Note: the PDK is modified. The flow below ran on ASAP7 with modified .lib files, in which the cells' delays, pin capacitances and power were randomly rescaled. The results are therefore not those of the original ASAP7. The other PDK files (.lef, .gds, wire RC) are unchanged.

<file path="config.mk">
export PLATFORM = asap7
export DESIGN_NAME = mandel_pixel_writer
export DESIGN_NICKNAME = d
export VERILOG_FILES = /design/src/rtl/mandel_pixel_writer.sv
export SDC_FILE = /design/constraint.sdc
export NUM_CORES = 1
export LEC_CHECK = 0
export BUFFER_PORTS_ARGS = -buffer_cell BUFx4_ASAP7_75t_R
export CAP_MARGIN = 5
export CORE_MARGIN = 0.75
export CORE_UTILIZATION = 54
export CORNER = TC
export CTS_BUF_LIST = BUFx2_ASAP7_75t_R
export DETAILED_ROUTE_END_ITERATION = 10
export GPL_ROUTABILITY_DRIVEN = 1
export PLACE_DENSITY_LB_ADDON = 0.12
export SYNTH_ARGS = -nofsm -noshare
export SYNTH_HDL_FRONTEND = slang
export SYNTH_SLANG_ARGS = --single-unit
export TC_NLDM_LIB_FILES = /design/modified/asap7sc7p5t_AO_RVT_TT_nldm_211120.lib /design/modified/asap7sc7p5t_INVBUF_RVT_TT_nldm_220122.lib /design/modified/asap7sc7p5t_OA_RVT_TT_nldm_211120.lib /design/modified/asap7sc7p5t_SIMPLE_RVT_TT_nldm_211120.lib /design/modified/asap7sc7p5t_SEQ_RVT_TT_nldm_220123.lib
</file>
<file path="constraint.sdc">
# times in ps, capacitances in fF
create_clock -name clk -period 1150 [get_ports clk]
set_clock_uncertainty 15 [all_clocks]
set_input_delay 230 -clock clk [delete_from_list [all_inputs] [get_ports clk]]
set_output_delay 230 -clock clk [all_outputs]
set_load 10 [all_outputs]
</file>
<file path="src/rtl/mandel_pixel_writer.sv">
// Mandelbrot result packer: colour-maps (x, y, iter) into 32-bit words, buffers them, and
// streams them out as Avalon-MM writes. Define MANDEL_WR_DROP_CNT_EN to count out-of-range drops.
module mandel_pixel_writer #(
  parameter int H_ACTIVE   = 640,
  parameter int V_ACTIVE   = 480,
  parameter int ITER_W     = 8,
  parameter int FIFO_DEPTH = 4
) (
  input  logic              clk,
  input  logic              rst,
  input  logic              in_valid,
  output logic              in_ready,
  input  logic [9:0]        in_x,
  input  logic [9:0]        in_y,
  input  logic [ITER_W-1:0] in_iter,
  input  logic [ITER_W-1:0] max_iter,
  output logic [31:0]       avm_m0_writedata,
  output logic              avm_m0_write,
  input  logic              avm_m0_waitrequest,
  output logic              frame_done,
  output logic [19:0]       pixel_count,
  output logic [15:0]       drop_count
);

  localparam int AW = $clog2(FIFO_DEPTH);
  localparam logic [9:0] X_LAST = 10'(H_ACTIVE - 1);
  localparam logic [9:0] Y_LAST = 10'(V_ACTIVE - 1);

  typedef enum logic {IDLE, WRITE} state_t;

  state_t        state, state_n;
  logic [31:0]   mem [FIFO_DEPTH];
  logic [AW-1:0] wptr, rptr;
  logic [AW:0]   count;
  logic          fifo_full, fifo_empty;
  logic          in_range, take, push, pop, accept, last_word;
  logic [11:0]   rgb;

  assign fifo_full  = (count == (AW+1)'(FIFO_DEPTH));
  assign fifo_empty = (count == '0);
  assign in_ready   = !fifo_full && !rst;

  assign in_range = (in_x <= X_LAST) && (in_y <= Y_LAST);
  assign take     = in_valid && in_ready;
  assign push     = take && in_range;

  always_comb begin
    rgb = '0;
    if (in_iter < max_iter)
      rgb = {in_iter[3:0], in_iter[ITER_W-1 -: 4], ~in_iter[3:0]};
  end

  always_ff @(posedge clk) begin
    if (push)
      mem[wptr] <= {in_y, in_x, rgb};
  end

  always_ff @(posedge clk) begin
    if (rst) begin
      wptr  <= '0;
      rptr  <= '0;
      count <= '0;
    end else begin
      if (push) wptr <= wptr + AW'(1);
      if (pop)  rptr <= rptr + AW'(1);
      case ({push, pop})
        2'b10:   count <= count + (AW+1)'(1);
        2'b01:   count <= count - (AW+1)'(1);
        default: count <= count;
      endcase
    end
  end

  assign avm_m0_write = (state == WRITE);
  assign accept       = avm_m0_write && !avm_m0_waitrequest;

  always_comb begin
    state_n = state;
    pop     = 1'b0;
    case (state)
      IDLE: begin
        if (!fifo_empty) begin
          pop     = 1'b1;
          state_n = WRITE;
        end
      end
      WRITE: begin
        if (accept) begin
          if (!fifo_empty) pop = 1'b1;
          else             state_n = IDLE;
        end
      end
      default: state_n = IDLE;
    endcase
  end

  always_ff @(posedge clk) begin
    if (rst) begin
      state            <= IDLE;
      avm_m0_writedata <= '0;
    end else begin
      state <= state_n;
      if (pop)
        avm_m0_writedata <= mem[rptr];
    end
  end

  // The last pixel of the frame clears the count instead of incrementing it.
  assign last_word  = (avm_m0_writedata[31:22] == Y_LAST) && (avm_m0_writedata[21:12] == X_LAST);
  assign frame_done = accept && last_word;

  always_ff @(posedge clk) begin
    if (rst)             pixel_count <= '0;
    else if (frame_done) pixel_count <= '0;
    else if (accept)     pixel_count <= pixel_count + 20'd1;
  end

`ifdef MANDEL_WR_DROP_CNT_EN
  always_ff @(posedge clk) begin
    if (rst)
      drop_count <= '0;
    else if (take && !in_range && (drop_count != '1))
      drop_count <= drop_count + 16'd1;
  end
`else
  assign drop_count = '0;
`endif

endmodule

</file>
<file path="asap7_excerpts/config.mk">
# Some lines of asap7/config.mk
# A value set with ?= is a default, which the design's own settings replace.
export DONT_USE_CELLS          = *x1p*_ASAP7* *xp*_ASAP7*
export DONT_USE_CELLS          += SDF* ICG*
export IO_PLACER_H             ?= M4
export IO_PLACER_V             ?= M5
export MIN_ROUTING_LAYER       ?= M2
export MIN_CLK_ROUTING_LAYER   ?= M4
export MAX_ROUTING_LAYER       ?= M7
</file>
<file path="asap7_excerpts/tech.lef">
# Some lines of asap7/lef/asap7_tech_1x_201209.lef
LAYER M2
  TYPE ROUTING ;
  DIRECTION HORIZONTAL ;
  WIDTH 0.018 ;
  PITCH 0.045 0.036 ;
END M2
LAYER M3
  TYPE ROUTING ;
  DIRECTION VERTICAL ;
  PITCH 0.036 ;
  WIDTH 0.018 ;
END M3
LAYER M4
  TYPE ROUTING ;
  DIRECTION HORIZONTAL ;
  PITCH 0.048 ;
  WIDTH 0.024 ;
END M4
LAYER M5
  TYPE ROUTING ;
  DIRECTION VERTICAL ;
  PITCH 0.048 ;
  WIDTH 0.024 ;
END M5
LAYER M6
  TYPE ROUTING ;
  DIRECTION HORIZONTAL ;
  PITCH 0.064 ;
  WIDTH 0.032 ;
END M6
LAYER M7
  TYPE ROUTING ;
  DIRECTION VERTICAL ;
  PITCH 0.064 ;
  WIDTH 0.032 ;
  TYPE ROUTING ;
  DIRECTION VERTICAL ;
END M7
# Some lines of asap7/lef/asap7sc7p5t_28_R_1x_220121a.lef
SITE asap7sc7p5t
  CLASS CORE ;
  SIZE 0.054 BY 0.270 ;
END asap7sc7p5t
</file>
<file path="asap7_excerpts/setRC.tcl">
# Some lines of asap7/setRC.tcl
# Resistance in kohm and capacitance in fF, per um of wire. Final timing uses extracted values instead.
set_layer_rc -layer M2 -resistance 4.62311E-02 -capacitance 1.84542E-01
set_layer_rc -layer M3 -resistance 3.63251E-02 -capacitance 1.53955E-01
set_layer_rc -layer M4 -resistance 2.03083E-02 -capacitance 1.89434E-01
set_layer_rc -layer M5 -resistance 1.93005E-02 -capacitance 1.71593E-01
set_layer_rc -layer M6 -resistance 1.18619E-02 -capacitance 1.76146E-01
set_layer_rc -layer M7 -resistance 1.25311E-02 -capacitance 1.47030E-01
set_wire_rc -signal -resistance 3.23151E-02 -capacitance 1.73323E-01
set_wire_rc -clock -resistance 5.13971E-02 -capacitance 1.44549E-01
</file>
<file path="asap7_excerpts/modified/cells.lib">
/* modified .lib (not the original values) */
/* Excerpt of the modified library that the flow read. It holds, for a selection of cell families,
   the type with the most total area after synthesis of the first run. Some cells of the worst setup
   path after layout of the first run are included. Delay tables are given for some arcs of that
   path, cut to the rows and columns near its slews and loads. Further tables are examples, with
   their first few index points only. All files have the units and conditions of the first. Other
   cells, attributes and tables are omitted. */
/* /design/modified/asap7sc7p5t_AO_RVT_TT_nldm_211120.lib (modified) */
library (asap7sc7p5t_AO_RVT_TT_nldm_211120) {
  delay_model : table_lookup;
  capacitive_load_unit (1,ff);
  leakage_power_unit : "1pW";
  time_unit : "1ps";
  voltage_unit : "1V";
  nom_voltage : 0.7;
  lu_table_template (delay_template_7x7_x1) {
    variable_1 : input_net_transition;
    variable_2 : total_output_net_capacitance;
  }
  cell (AO21x1_ASAP7_75t_R) {
    area : 0.08748;
    leakage_power () {
      value : 74.0131;
    }
    pin (Y) {
      direction : output;
      function : "(A1 * A2) + (B)";
      max_capacitance : 46.08;
      timing () {
        related_pin : "A1";
        timing_sense : positive_unate;
        timing_type : combinational;
        cell_rise (delay_template_7x7_x1) {
          index_1 ("5, 10");
          index_2 ("0.72, 1.44");
          values ( \
            "20.0259, 23.9565", \
            "21.3566, 25.2852" \
          );
        }
      }
    }
    pin (A1) {
      direction : input;
      capacitance : 0.522663;
    }
    pin (A2) {
      direction : input;
      capacitance : 0.535819;
    }
    pin (B) {
      direction : input;
      capacitance : 0.536493;
    }
  }
}
/* /design/modified/asap7sc7p5t_INVBUF_RVT_TT_nldm_220122.lib (modified) */
library (asap7sc7p5t_INVBUF_RVT_TT_nldm_211120) {
  lu_table_template (delay_template_7x7_x1) {
    variable_1 : input_net_transition;
    variable_2 : total_output_net_capacitance;
  }
  cell (BUFx2_ASAP7_75t_R) {
    area : 0.0729;
    leakage_power () {
      value : 111.869;
    }
    pin (Y) {
      direction : output;
      function : "A";
      max_capacitance : 92.16;
    }
    pin (A) {
      direction : input;
      capacitance : 0.657163;
    }
  }
  cell (BUFx4_ASAP7_75t_R) {
    area : 0.10206;
    pin (Y) {
      direction : output;
      function : "A";
      max_capacitance : 184.32;
      timing () {
        related_pin : "A";
        timing_sense : positive_unate;
        timing_type : combinational;
        cell_rise (delay_template_7x7_x1) {
          index_1 ("10, 20, 40");
          index_2 ("5.76, 11.52");
          values ( \
            "33.2238, 40.4933", \
            "37.0475, 44.4074", \
            "44.5439, 51.9373" \
          );
        }
        cell_fall (delay_template_7x7_x1) {
          index_1 ("5, 10");
          index_2 ("2.88, 5.76");
          values ( \
            "29.6448, 33.7652", \
            "31.5203, 35.6168" \
          );
        }
      }
    }
    pin (A) {
      direction : input;
      capacitance : 0.662664;
    }
  }
  cell (INVx1_ASAP7_75t_R) {
    area : 0.04374;
    leakage_power () {
      value : 34.788;
    }
    pin (Y) {
      direction : output;
      function : "!A";
      max_capacitance : 46.08;
      timing () {
        related_pin : "A";
        timing_sense : negative_unate;
        timing_type : combinational;
        cell_rise (delay_template_7x7_x1) {
          index_1 ("5, 10");
          index_2 ("0.72, 1.44, 2.88");
          values ( \
            "10.3607, 14.7619, 23.3633", \
            "13.049, 17.4239, 25.9693" \
          );
        }
      }
    }
    pin (A) {
      direction : input;
      capacitance : 0.638526;
    }
  }
}
/* /design/modified/asap7sc7p5t_OA_RVT_TT_nldm_211120.lib (modified) */
library (asap7sc7p5t_OA_RVT_TT_nldm_211120) {
  lu_table_template (delay_template_7x7_x1) {
    variable_1 : input_net_transition;
    variable_2 : total_output_net_capacitance;
  }
  power_lut_template (power_template_7x7_x1) {
    variable_1 : input_transition_time;
    variable_2 : total_output_net_capacitance;
  }
  cell (OA211x2_ASAP7_75t_R) {
    area : 0.11664;
    leakage_power () {
      value : 148.939;
    }
    pin (Y) {
      direction : output;
      function : "(A1 * B * C) + (A2 * B * C)";
      max_capacitance : 92.16;
      timing () {
        related_pin : "A1";
        timing_sense : positive_unate;
        timing_type : combinational;
        cell_rise (delay_template_7x7_x1) {
          index_1 ("5, 10");
          index_2 ("1.44, 2.88");
          values ( \
            "25.5282, 29.5909", \
            "26.8955, 30.9633" \
          );
        }
      }
      internal_power () {
        related_pin : "C";
        when : "(!A1 * A2 * B)";
        rise_power (power_template_7x7_x1) {
          index_1 ("5, 10");
          index_2 ("1.44, 2.88");
          values ( \
            "0.224415, 0.231786", \
            "0.222064, 0.229602" \
          );
        }
      }
    }
    pin (A1) {
      direction : input;
      capacitance : 0.449045;
    }
    pin (A2) {
      direction : input;
      capacitance : 0.475555;
    }
    pin (B) {
      direction : input;
      capacitance : 0.362307;
    }
    pin (C) {
      direction : input;
      capacitance : 0.372098;
    }
  }
}
/* /design/modified/asap7sc7p5t_SIMPLE_RVT_TT_nldm_211120.lib (modified) */
library (asap7sc7p5t_SIMPLE_RVT_TT_nldm_211120) {
  lu_table_template (delay_template_7x7_x1) {
    variable_1 : input_net_transition;
    variable_2 : total_output_net_capacitance;
  }
  power_lut_template (power_template_7x7_x1) {
    variable_1 : input_transition_time;
    variable_2 : total_output_net_capacitance;
  }
  cell (AND2x2_ASAP7_75t_R) {
    area : 0.08748;
    leakage_power () {
      value : 94.3652;
    }
    pin (Y) {
      direction : output;
      function : "(A * B)";
      max_capacitance : 92.16;
      timing () {
        related_pin : "A";
        timing_sense : positive_unate;
        timing_type : combinational;
        cell_rise (delay_template_7x7_x1) {
          index_1 ("5, 10");
          index_2 ("1.44, 2.88");
          values ( \
            "26.2929, 31.1413", \
            "27.9319, 32.7657" \
          );
        }
      }
    }
    pin (A) {
      direction : input;
      capacitance : 0.45916;
    }
    pin (B) {
      direction : input;
      capacitance : 0.500006;
    }
  }
  cell (MAJx2_ASAP7_75t_R) {
    area : 0.13122;
    leakage_power () {
      value : 127.817;
    }
    pin (Y) {
      direction : output;
      function : "(A * B) + (A * C) + (B * C)";
      max_capacitance : 92.16;
      timing () {
        related_pin : "A";
        timing_sense : positive_unate;
        timing_type : combinational;
        cell_rise (delay_template_7x7_x1) {
          index_1 ("5, 10, 20");
          index_2 ("1.44, 2.88, 5.76");
          values ( \
            "37.2891, 43.906, 55.1408", \
            "39.8274, 46.4311, 57.6655", \
            "45.3935, 51.9713, 63.2043" \
          );
        }
      }
    }
    pin (A) {
      direction : input;
      capacitance : 0.699213;
    }
    pin (B) {
      direction : input;
      capacitance : 1.31942;
    }
    pin (C) {
      direction : input;
      capacitance : 1.12204;
    }
  }
  cell (NAND2x1_ASAP7_75t_R) {
    area : 0.08748;
    leakage_power () {
      value : 55.6537;
    }
    pin (Y) {
      direction : output;
      function : "(!A) + (!B)";
      max_capacitance : 46.08;
      timing () {
        related_pin : "A";
        timing_sense : negative_unate;
        timing_type : combinational;
        cell_rise (delay_template_7x7_x1) {
          index_1 ("5, 10");
          index_2 ("0.72, 1.44, 2.88");
          values ( \
            "9.85825, 12.6742, 18.1667", \
            "11.4879, 14.3963, 19.8704" \
          );
        }
      }
      internal_power () {
        related_pin : "B";
        rise_power (power_template_7x7_x1) {
          index_1 ("5, 10, 20");
          index_2 ("0.72, 1.44");
          values ( \
            "0.234613, 0.243946", \
            "0.225383, 0.232695", \
            "0.216252, 0.221816" \
          );
        }
      }
    }
    pin (A) {
      direction : input;
      capacitance : 1.19812;
    }
    pin (B) {
      direction : input;
      capacitance : 1.1983;
    }
  }
  cell (NOR2x1_ASAP7_75t_R) {
    area : 0.08748;
    leakage_power () {
      value : 74.6771;
    }
    pin (Y) {
      direction : output;
      function : "(!A * !B)";
      max_capacitance : 46.08;
    }
    pin (A) {
      direction : input;
      capacitance : 0.911238;
    }
    pin (B) {
      direction : input;
      capacitance : 0.925634;
    }
  }
  cell (NOR3x1_ASAP7_75t_R) {
    area : 0.16038;
    pin (Y) {
      direction : output;
      function : "(!A * !B * !C)";
      max_capacitance : 46.08;
      timing () {
        related_pin : "C";
        timing_sense : negative_unate;
        timing_type : combinational;
        cell_rise (delay_template_7x7_x1) {
          index_1 ("20, 40");
          index_2 ("0.72, 1.44, 2.88");
          values ( \
            "17.3762, 20.689, 27.021", \
            "20.7273, 24.4747, 31.405" \
          );
        }
      }
    }
    pin (A) {
      direction : input;
      capacitance : 1.19741;
    }
    pin (B) {
      direction : input;
      capacitance : 1.16317;
    }
    pin (C) {
      direction : input;
      capacitance : 1.12403;
    }
  }
  cell (OR3x1_ASAP7_75t_R) {
    area : 0.08748;
    leakage_power () {
      value : 85.9443;
    }
    pin (Y) {
      direction : output;
      function : "(A) + (B) + (C)";
      max_capacitance : 46.08;
    }
    pin (A) {
      direction : input;
      capacitance : 0.550103;
    }
    pin (B) {
      direction : input;
      capacitance : 0.514348;
    }
    pin (C) {
      direction : input;
      capacitance : 0.514614;
    }
  }
  cell (OR4x1_ASAP7_75t_R) {
    area : 0.10206;
    pin (Y) {
      direction : output;
      function : "(A) + (B) + (C) + (D)";
      max_capacitance : 46.08;
      timing () {
        related_pin : "D";
        timing_sense : positive_unate;
        timing_type : combinational;
        cell_fall (delay_template_7x7_x1) {
          index_1 ("5, 10, 20");
          index_2 ("0.72, 1.44");
          values ( \
            "55.011, 61.1172", \
            "56.5269, 62.6142", \
            "59.3235, 65.4421" \
          );
        }
      }
    }
    pin (A) {
      direction : input;
      capacitance : 0.554443;
    }
    pin (B) {
      direction : input;
      capacitance : 0.513225;
    }
    pin (C) {
      direction : input;
      capacitance : 0.509433;
    }
    pin (D) {
      direction : input;
      capacitance : 0.527526;
    }
  }
  cell (TIELOx1_ASAP7_75t_R) {
    area : 0.04374;
    leakage_power () {
      value : 1.20858;
    }
    pin (L) {
      direction : output;
      function : "0";
    }
  }
  cell (XNOR2x2_ASAP7_75t_R) {
    area : 0.16038;
    leakage_power () {
      value : 293.306;
    }
    pin (Y) {
      direction : output;
      function : "(A * B) + (!A * !B)";
      max_capacitance : 92.16;
      timing () {
        related_pin : "A";
        timing_sense : positive_unate;
        timing_type : combinational;
        when : "B";
        cell_rise (delay_template_7x7_x1) {
          index_1 ("5, 10");
          index_2 ("1.44, 2.88, 5.76");
          values ( \
            "35.5271, 41.5228, 51.8194", \
            "37.4003, 43.3952, 53.6938" \
          );
        }
      }
    }
    pin (A) {
      direction : input;
      capacitance : 1.245;
    }
    pin (B) {
      direction : input;
      capacitance : 1.20365;
    }
  }
}
/* /design/modified/asap7sc7p5t_SEQ_RVT_TT_nldm_220123.lib (modified) */
library (asap7sc7p5t_SEQ_RVT_TT_nldm_220123) {
  lu_table_template (delay_template_7x7) {
    variable_1 : input_net_transition;
    variable_2 : total_output_net_capacitance;
  }
  power_lut_template (passive_power_template_7x1) {
    variable_1 : input_transition_time;
  }
  cell (DFFHQNx1_ASAP7_75t_R) {
    area : 0.2916;
    leakage_power () {
      value : 142.437;
    }
    pin (QN) {
      direction : output;
      function : "IQN";
      max_capacitance : 46.08;
      timing () {
        related_pin : "CLK";
        timing_sense : non_unate;
        timing_type : rising_edge;
        cell_rise (delay_template_7x7) {
          index_1 ("5, 10, 20");
          index_2 ("0.72, 1.44");
          values ( \
            "60.0136, 66.2509", \
            "62.2225, 68.4668", \
            "66.3931, 72.6392" \
          );
        }
      }
    }
    pin (CLK) {
      direction : input;
      capacitance : 0.41302;
      internal_power () {
        when : "(!D * !QN)";
        fall_power (passive_power_template_7x1) {
          index_1 ("5, 10");
          values ( \
            "0.74025, 0.735822" \
          );
        }
      }
    }
    pin (D) {
      direction : input;
      capacitance : 0.486175;
    }
    ff (IQN,IQNN) {
      clocked_on : "CLK";
      next_state : "!D";
    }
  }
}
</file>
# results with the modified .lib
# [Use of the excerpt's cells after synthesis of the first run]
[synth_cell_usage] cell="DFFHQNx1" count=188 area_um2=54.821
[synth_cell_usage] cell="NAND2x1" count=105 area_um2=9.185
[synth_cell_usage] cell="OA211x2" count=72 area_um2=8.398
[synth_cell_usage] cell="BUFx2" count=100 area_um2=7.290
[synth_cell_usage] cell="AO21x1" count=82 area_um2=7.173
[synth_cell_usage] cell="OR3x1" count=72 area_um2=6.299
[synth_cell_usage] cell="INVx1" count=127 area_um2=5.555
[synth_cell_usage] cell="AND2x2" count=45 area_um2=3.937
[synth_cell_usage] cell="NOR2x1" count=39 area_um2=3.412
[synth_cell_usage] cell="XNOR2x2" count=9 area_um2=1.443
[synth_cell_usage] cell="OR4x1" count=11 area_um2=1.123
[synth_cell_usage] cell="NOR3x1" count=2 area_um2=0.321
[synth_cell_usage] cell="MAJx2" count=2 area_um2=0.262
[synth_cell_usage] cell="TIELOx1" count=1 area_um2=0.044
[synth_cell_usage] cell="other types (17)" count=146 area_um2=17.379
[synth_cell_usage] cell="total" count=1001 area_um2=126.642

# [Worst setup path after layout of the first run, arc by arc]
# Extracted parasitics: loads include the wires, and delays are computed at the effective capacitance, not at the whole load.
[layout_launch] path_kind="input port to output port" port_arrival_ps=230.0
[layout_path_arcs] cell="BUFx4" arc="A to Y" edges="fall to fall" input_wire_delay_ps=0.1 in_slew_ps=0.2 load_fF=4.10 arc_delay_ps=29.5 t_out_ps=259.5
[layout_path_arcs] cell="OR4x1" arc="D to Y" edges="fall to fall" input_wire_delay_ps=0.1 in_slew_ps=17.4 load_fF=0.54 arc_delay_ps=57.0 t_out_ps=316.7
[layout_path_arcs] cell="OR3x1" arc="C to Y" edges="fall to fall" input_wire_delay_ps=0.0 in_slew_ps=19.5 load_fF=1.20 arc_delay_ps=50.1 t_out_ps=366.8
[layout_path_arcs] cell="NOR3x1" arc="C to Y" edges="fall to rise" input_wire_delay_ps=0.1 in_slew_ps=23.3 load_fF=1.76 arc_delay_ps=22.7 t_out_ps=389.6
[layout_path_arcs] cell="BUFx4" arc="A to Y" edges="rise to rise" input_wire_delay_ps=0.1 in_slew_ps=31.0 load_fF=10.14 arc_delay_ps=46.4 t_out_ps=436.1
[layout_capture] arrival_time_ps=436.8 required_time_ps=905.0 slack_ps=468.2

# results with the modified .lib
==> flow_metrics.tcl, run 1 <==
set metrics [dict create \
    status "finished clean" \
    reg2reg_from "count[1]" \
    cts_max_path_buffers 2 \
    cts_tree "done" \
    final_layout_size_suffix_gt1_share_pct 29.03 \
    final_area_um2 136.4 \
    numPortBuffers 94 \
    avgViaCountPerCell 7.340 \
    cts_sinks 188 \
    dr_wl_m4_um 187 \
    min_path_cells 1 \
    seq_power_share_pct 49.0 \
    rsz0062_at_grt "false" \
    first_global_vias 7617 \
    holdPathEnd "mem[3][0]" \
    dieArea_um2 282.7 \
    r2r_setup_slack_ps 630 \
    routed_wl_um 2450 \
    drt-m2-wl_um 1020 \
    hold_viol_final 0 \
    hpwlAfterDp_um 1589 \
    gp_congestion 0.5368 \
    peakVddDrop_v 0.002194 \
    max_cap_viol_count 0 \
    r2r-end "mem[1][17]" \
    timing.setup.tns_ps 0 \
    syn_avg_cell_area_um2 0.1265 \
    finalPower_uw 703.7 \
    post-route-drc-count 0 \
    yosysUniqueCellTypes 31 \
    power_density_mw_per_mm2 5160 \
    io_pins 111 \
    switchingPower_uw 224.1 \
    slew_viol_final 0 \
    rr_worst_depth 6 \
    fin_crit_sh_pct 59.29 \
    worstMarginPinSlew_ps 271.5 \
    die_w_um 16.81 \
    yosys_warnings 1 \
    p_int_uw 479.4 \
    hold_buffers 0 \
    power_frac_comb_pct 37.5 \
    worstSetupPathType "input port to output port" \
    setup-violations-final 0 \
    ys_seq_elements 188 \
    h-tree-depth 4 \
    max_freq_ghz 1.467 \
    postLayoutCoreUtil_pct 59.02 \
    switching_share_pct 31.85 \
    drtPass1Iterations 4 \
    crit_path_start_kind "input port" \
    syn_area_um2 126.6 \
    ys_seq_area_share_pct 43.29 \
    path_clk_slew_ps 47 \
    cts_made_buffers 17 \
    hold_path.class "flop to flop" \
    top_layer_used "M5" \
    cp_max_fo 6 \
    worstPathRequired_ps 905 \
    p_leak_uw 0.09423 \
    cts_setup_buffers 0 \
    clockPowerShare_pct 13.4 \
    final_cells 1166 \
    dpl-instance-area_um2 134.1 \
    cts_root_buf "BUFx2" \
    grt_max_degree 49 \
    grt_overflow 0 \
    n_antenna_cell 0 \
    arrival_ps 437 \
    antenna_left 0 \
    placedCellCount 1135 \
    die_y_um 16.81 \
    core_area_um2 231.1 \
    synthCells 1001 \
    row_count 56 \
    clock_latency_ps 106 \
    grtUsageTotal_pct 10.61 \
    hp-start "mem[3][0]" \
    start_util_pct 54.81 \
    min_period_ps 681.8 \
    drtIter0Drc 219 \
    end_kind "output port" \
    vias 8558 \
    layout.nets 1082 \
    dr_wl_m3_um 1194 \
    grt_pass1_wl_um 3839 \
    routedWlPerCell_um 2.101 \
    relSlewSlack_pct 15.16 \
    area.growth.synth_to_final_pct 7.690 \
    ctsResizeCount 0 \
]
stage by stage:
| stage | hold WS, ps | setup WS (ps) |
|---|---|---|
| after floorplan | 46.98 | 510.4 |
| after global placement | 48.43 | 468.3 |
| after detailed placement | 48.87 | 468.3 |
| after CTS | 48.14 | 468.2 |
| after global routing | 49.58 | 463.0 |
| final | 47.70 | 468.2 |
worst max-delay path by stage:
stage | startpoint | to | slack [ps] | cells past startpoint
floorplan | avm_m0_waitrequest | frame_done | 510 | 3
global placement | avm_m0_waitrequest | pixel_count[19] | 468 | 6
detailed placement | avm_m0_waitrequest | frame_done | 468 | 5
CTS | avm_m0_waitrequest | frame_done | 468 | 5
global route | avm_m0_waitrequest | frame_done | 463 | 5
finish | avm_m0_waitrequest | frame_done | 468 | 5
cell families after synthesis:
family | synth area share (%)
and+or+nand+nor | 23.04
AOI/OAI and AO/OA | 21.90
buffers and inverters | 10.26
DFF | 43.29
xor gates and xnor gates | 1.278
adders and majority gates | 0.2072
other | 0.03454
metal layers:
metal | GRT usage (%) | vias to the layer above
M1 | - | 3397
M2 | 25.65 | 4669
M3 | 21.11 | 424
M4 | 2.749 | 68
M5 | 2.202 | 0
M6 | 0 | 0
M7 | 0 | -
worst max-delay path, cell delays in order:
cell and delay (ps):
BUFx4 29, OR4x1 57, OR3x1 50, NOR3x1 23
BUFx4 46
cell type report:
cell class / count / area (um2)
fillers: 1306 / 94.68
multi-input cells: 583 / 58.79
flip-flops and latches: 188 / 54.86
repair buffers: 108 / 10.82
inverters: 128 / 5.628
well taps: 112 / 3.266
clock buffers: 17 / 1.239
clock inverters: 14 / 1.079
tie cells: 16 / 0.6998
cell usage in the layout, fill, tap and decap left out:
master	count
OAI21x1	5
OAI22x1	48
OR5x1	6
AOI211x1	1
OA21x2	29
AND3x1	21
OA221x2	1
BUFx4	94
AO21x1	82
INVx5	2
BUFx3	14
INVx2	3
DFFHQNx1	186
AOI21x1	3
TIELOx1	16
AOI221x1	1
XNOR2x1	1
DFFHQNx3	1
INVx1	128
INVx4	2
OR2x2	6
AO22x1	1
AO221x1	2
AO211x2	1
OR3x1	72
MAJx2	2
NOR3x1	2
NAND2x1	105
AND4x1	18
OR4x1	11
XNOR2x2	9
NOR2x1	39
INVx6	1
OA211x2	72
INVx3	6
DFFHQNx2	1
BUFx2	17
AND2x2	45
cells in the mapped netlist (all sizes together):
library cell	n	share of area [%]
DFFHQN	188	43
INV	128	4.4
NAND2	105	7.3
BUF	101	5.8
AO21	82	5.7
OA211	72	6.6
OR3	72	5.0
OAI22	48	5.5
AND2	45	3.1
NOR2	39	2.7
OA21	29	2.3
AND3	21	1.5
AND4	18	1.5
OR4	11	0.89
XNOR2	10	1.3
OR2	6	0.41
OR5	6	0.55
OAI21	5	0.46
AOI21	3	0.28
AO221	2	0.23
MAJ	2	0.21
NOR3	2	0.25
AO211	1	0.18
AO22	1	0.10
AOI211	1	0.14
AOI221	1	0.16
OA221	1	0.18
TIELO	1	0.035
sequential cells by signal, summed over array words and instances (netlist names):
signal	cells
wptr	2
avm_m0_write	1
pixel_count	20
mem	128
avm_m0_writedata	32
rptr	2
count	3
power by group through the flow:
stage	sequential [uW]	clock [uW]	combinational (uW)
6_report	345	94.4	264
2_1_floorplan	348	0	236
3_3_place_gp	357	0	264
5_1_grt	347	101	274
4_1_cts	345	95.0	265
3_5_place_dp	358	0	265
(Power assumes the default switching activity.)
==> inputs of run 2 (changes only) <==
Clock period 1150 ps to 663 ps, I/O delays scaled along.
# results with the modified .lib
==> run 2 against run 1 <==
Effect of this change:
- critical path depth down 1
- total power grew 75%
- final cell count increased by 0.17%
- register-to-register slack got worse by 480 ps
- routed wire length is 0.61% higher
- clock power rose by 89%
- sequential share of layout area fell by 0.21 points
- worst setup slack got worse by 380 ps
- critical path type is now flop to output port
- non-clock buffer count up 1
- utilization grew 0.32 points
- worst hold slack got worse by 23 ps
- flip-flop and latch count did not move
==> flow_metrics.tcl, run 2 (synthesized netlist as in run 1, its figures left out) <==
set metrics [dict create \
    status "finished clean" \
    min_period_ps 574.1 \
    clock_latency_ps 108 \
    cts_made_buffers 17 \
    final_cells 1168 \
    first_global_vias 7698 \
    crit_path_start_kind "flop" \
    max_freq_ghz 1.742 \
    numPortBuffers 94 \
    antenna_left 0 \
    largestRegisters "mem: 128 flops, avm_m0_writedata: 32 flops, pixel_count: 20 flops" \
    placedCellCount 1136 \
    largest_reg_flops 128 \
    cts_tree "done" \
    rsz0062_at_grt "false" \
    hpwlAfterDp_um 1589 \
    use_m3_pct 21.51 \
    setup-violations-final 0 \
    vias 8561 \
    cp_max_fo 2 \
    routedWlPerCell_um 2.110 \
    start_util_pct 54.81 \
    cts_setup_buffers 0 \
    worstPathRequired_ps 515 \
    grt_use_m2_pct 25.88 \
    cts_max_path_buffers 2 \
    avgViaCountPerCell 7.330 \
    grtUsagem4_pct 2.707 \
    die_w_um 16.81 \
    finalPower_uw 1235 \
    dieArea_um2 282.7 \
    arrival_ps 427 \
    cts_root_buf "BUFx2" \
    regMostFlops "mem" \
    cts_sinks 188 \
    grtUsageTotal_pct 10.75 \
    relSlewSlack_pct 17.12 \
    timing.setup.tns_ps 0 \
    layout.nets 1083 \
    path_cells "OR4x1 > OR5x1 > NOR3x1 > BUFx4" \
    grt_max_degree 58 \
    grt_overflow 0 \
    area.growth.synth_to_final_pct 8.266 \
    routed_wl_um 2465 \
    gp_congestion 0.5485 \
    final_layout_size_suffix_gt1_share_pct 29.26 \
    power_density_mw_per_mm2 9005 \
    drtIter0Drc 231 \
    io_pins 111 \
    worstSetupPathType "flop to output port" \
    h-tree-depth 4 \
    slew_viol_final 0 \
    hold_viol_final 0 \
    dpl-instance-area_um2 134.3 \
    final_cell_mix "186 x DFFHQNx1, 127 x INVx1, 105 x NAND2x1, 94 x BUFx4, 82 x AO21x1" \
    fillCellCount 1306 \
    post-route-drc-count 0 \
    crit_slowest_cell "DFFHQNx1" \
    place_ws_ps 79.51 \
    final_area_um2 137.1 \
    r2r_setup_slack_ps 146 \
    grt_pass1_wl_um 3877 \
    drtPass1Iterations 4 \
    ctsResizeCount 0 \
    row_count 56 \
    path_clk_slew_ps 55 \
    end_kind "output port" \
    hold_path.class "input port to flop" \
    peakVddDrop_v 0.004100 \
    max_cap_viol_count 0 \
    worstMarginPinSlew_ps 265.2 \
    die_y_um 16.81 \
    slowest_delay_ps 96 \
    n_antenna_cell 0 \
    layout_setup_ws_ps 88.90 \
    final_common_cell "DFFHQNx1" \
    busiest_layer "M2" \
    fin_crit_sh_pct 86.59 \
    p_leak_uw 0.09512 \
    hold_buffers 0 \
    core_area_um2 231.1 \
]
-- run 2: cell types whose count changed in the layout (fill, tap and decap cells not counted), sizes merged --
cell and change:
INV -2, CKINVDC +1, BUF +3
-- run 2: metrics by stage --
step / hold WS [ps] / util (%)
global route: 14.18 / 59.34
global placement: 48.47 / 58.13
detailed placement: 48.82 / 58.13
finish: 24.82 / 59.34
floorplan: 46.98 / -
CTS: 20.68 / 59.34
-- run 2: worst max-delay path: cells and delay by family (launching register included) --
kind                   cells  cell delay (ps)
buffers and inverters      1               46
DFF                        1               96
and+or+nand+nor            3              173
-- run 2: worst paths after layout --
kind                                           start               to  cells past startpoint
worst max-delay path            avm_m0_writedata[26]       frame_done                      4
worst min-delay path                             rst         count[1]                      2
worst max register to register          avm_m0_write  pixel_count[19]                      5
worst min register to register             mem[1][0]        mem[1][0]                      1
-- run 2: cell type report --
class | count | area (um2) | share of cell area (%)
inverters | 128 | 5.628 | 4.105
tie cells | 16 | 0.6998 | 0.5104
clock inverters | 13 | 1.400 | 1.021
well taps | 112 | 3.266 | 2.382
flip-flops and latches | 188 | 54.86 | 40.01
repair buffers | 109 | 11.08 | 8.082
multi-input cells | 583 | 58.79 | 42.88
clock buffers | 19 | 1.385 | 1.010
-- run 2: where the power goes --
group / internal [uW] / total (uW) / leakage (uW) / switching [uW]
combinational: 227 / 462 / 0.0673 / 235
sequential: 552 / 595 / 0.0258 / 42.8
clock: 60.1 / 178 / 0.00203 / 118
-- run 2: metal layers --
metal | share of wire [%] | vias to the layer above | wire length (um)
M1 | - | 3400 | -
M2 | 41 | 4693 | 1016
M3 | 48 | 401 | 1185
M4 | 8.5 | 67 | 210
M5 | 2.1 | 0 | 52
M6 | 0 | 0 | 0
M7 | 0 | - | 0
==> inputs of run 3 (changes only) <==
Settings changed: ABC_AREA set to 1, SLEW_MARGIN set to 20.
# results with the modified .lib
==> run 3 against run 2 <==
Effect of this change:
- total power grew 15%
- clock power hardly changed
- critical path type unchanged
- worst hold slack gained 4.3 ps
- via count grew 0.23%
- maximum frequency is 12% higher
- largest power group unchanged
- final cell count grew 5.3%
- register-to-register slack better by 95 ps
- combinational power is 30% higher
- utilization rose by 0.38 points
==> flow_metrics.tcl, run 3 <==
set metrics [dict create \
    synth_async_sr_flop_share_pct 0 \
    ctsResizeCount 0 \
    path_cells "NOR2x1 > NAND3x1 > INVx1 > AND4x1 > BUFx4" \
    path_clk_slew_ps 58 \
    peakVddDrop_v 0.003603 \
    clock_latency_ps 111 \
    worstPathRequired_ps 515 \
    synthTopCellsByArea "DFFHQNx1 42%, AO21x1 17%, NOR2x1 11%" \
    grt_overflow 0 \
    core_area_um2 238.5 \
    cts_tree "done" \
    power_density_mw_per_mm2 10000 \
    cts_max_path_buffers 2 \
    hold_path.class "input port to flop" \
    h-tree-depth 4 \
    yosysUniqueCellTypes 28 \
    syn_area_um2 130.6 \
    max_freq_ghz 1.952 \
    grt_pass1_wl_um 3764 \
    cts_sinks 188 \
    numPortBuffers 94 \
    regArea_um2 54.84 \
    crit_path_start_kind "flop" \
    routed_wl_um 2350 \
    n_antenna_cell 0 \
    post-synth-top-count-cell "AO21x1" \
    multiInputGateArea_um2 64.69 \
    gp_congestion 0.5406 \
    drtPass1Iterations 5 \
    relSlewSlack_pct 28.66 \
    arrival_ps 365 \
    netlist_top_cells_count "250 x AO21x1, 188 x DFFHQNx1, 158 x NOR2x1" \
    drtIter0Drc 151 \
    cp_max_fo 4 \
    fillCellCount 1313 \
    post-route-drc-count 0 \
    crit_slowest_cell "DFFHQNx1" \
    first_global_vias 7737 \
    cts_made_buffers 17 \
    synth.top_cell.area_share_pct 41.98 \
    hold_buffers 0 \
    final_common_cell "AO21x1" \
    area.growth.synth_to_final_pct 9.078 \
    cts_setup_buffers 0 \
    min_period_ps 512.3 \
    max_cap_viol_count 0 \
    worstSetupPathType "flop to output port" \
    slowest_delay_ps 92 \
    grtUsageTotal_pct 10.00 \
    hpwlAfterDp_um 1539 \
    slew_viol_final 0 \
    finalPower_uw 1425 \
    hold_viol_final 0 \
    synthCells 1042 \
    row_count 57 \
    io_pins 111 \
    cts_root_buf "BUFx2" \
    layout.nets 1143 \
    dieArea_um2 290.7 \
    setup-violations-final 0 \
    regMostFlops "mem" \
    yosys_warnings 1 \
    timing.setup.tns_ps 0 \
    antenna_left 0 \
    final_cell_mix "250 x AO21x1, 187 x DFFHQNx1, 158 x NOR2x1, 94 x INVx1, 94 x BUFx4" \
    ys_seq_area_share_pct 41.98 \
    status "finished clean" \
    avgViaCountPerCell 6.976 \
    die_w_um 17.05 \
    start_util_pct 54.75 \
    largest_reg_flops 128 \
    die_y_um 17.05 \
    synth_ff_type "DFFHQNx1" \
    worstMarginPinSlew_ps 228.3 \
    vias 8581 \
    final_layout_size_suffix_gt1_share_pct 18.64 \
    critPathBufInv 2 \
    syn_avg_cell_area_um2 0.1253 \
    rsz0062_at_grt "false" \
    ys_seq_elements 188 \
    crit_family "simple AND/OR/NAND/NOR gates" \
    p_leak_uw 0.08533 \
    end_kind "output port" \
    fin_crit_sh_pct 77.28 \
    synth_top_cell_by_area "DFFHQNx1" \
    grt_max_degree 74 \
    largestRegisters "mem: 128 flops, avm_m0_writedata: 32 flops, pixel_count: 20 flops" \
    routedWlPerCell_um 1.911 \
]
-- run 3: changes by cell type after synthesis, moves of 25 or more --
cell	change
AOI21x1	+25
NOR2x1	+119
OR3x1	-70
BUFx2	-36
OAI22x1	-44
INVx1	-32
AND2x2	-28
OA211x2	-72
AO21x1	+168
OAI21x1	+61
NAND2x1	-54
-- run 3: kinds of logic (layout without fill, tap and decap cells) --
logic type | after synthesis | count (layout) | synth area share [%]
compound gates | 384 | 384 | 28.47
simple gates | 288 | 288 | 21.07
flops | 188 | 188 | 41.98
buf+inv | 181 | 240 | 8.441
other cells | 1 | 16 | 0.03350
-- run 3: area by class of cell --
cell class / count / area share (%)
well taps: 114 / 2.334
clock buffers: 17 / 0.8701
tie cells: 16 / 0.4914
flip-flops and latches: 188 / 38.50
multi-input cells: 672 / 45.42
repair buffers: 106 / 7.554
clock inverters: 15 / 1.566
inverters: 102 / 3.265
-- run 3: through the flow --
| stage | hold slack [ps] | utilization (%) | std cells | setup slack [ps] | cell area, um2 |
|---|---|---|---|---|---|
| finish | 29.11 | 59.72 | 1230 | 150.7 | 142.4 |
| global route | 18.80 | 59.72 | 1230 | 130.1 | 142.4 |
| CTS | 25.78 | 59.62 | 1228 | 145.6 | 142.2 |
| detailed placement | 52.21 | 58.16 | 1196 | 128.5 | 138.7 |
| global placement | 51.74 | 58.16 | 1196 | 130.3 | 138.7 |
| floorplan | 49.28 | - | 1057 | 196.9 | 131.2 |
-- run 3: report_power, final --
| group | switching (uW) | internal (uW) |
|---|---|---|
| registers | 48.9 | 595 |
| logic | 310 | 292 |
| clock network | 120 | 58.7 |
-- run 3: final timing paths --
| kind | slack, ps | cells after the start | end | start |
|---|---|---|---|---|
| worst min register to register | 51 | 1 | mem[2][31] | mem[2][31] |
| worst max register to register | 242 | 7 | mem[1][8] | count[1] |
| worst max-delay path | 151 | 5 | frame_done | avm_m0_write |
| worst min-delay path | 29 | 2 | mem[2][24] | in_y[2] |
-- run 3: worst reg2reg max path, stage delays in order (launching register included) --
cell	delay [ps]
DFFHQNx1	92
NAND2x1	36
OAI21x1	26
NOR2x2	24
NAND2x2	27
NOR2x2	57
INVx2	94
OAI21x1	30
-- run 3: routing by layer --
| metal | wire, um | vias up | global-route usage, % |
|---|---|---|---|
| M1 | - | 3508 | - |
| M2 | 1043 | 4596 | 26.27 |
| M3 | 1061 | 417 | 18.62 |
| M4 | 204 | 60 | 2.268 |
| M5 | 40 | 0 | 1.825 |
| M6 | 0 | 0 | 0 |
| M7 | 0 | - | 0 |
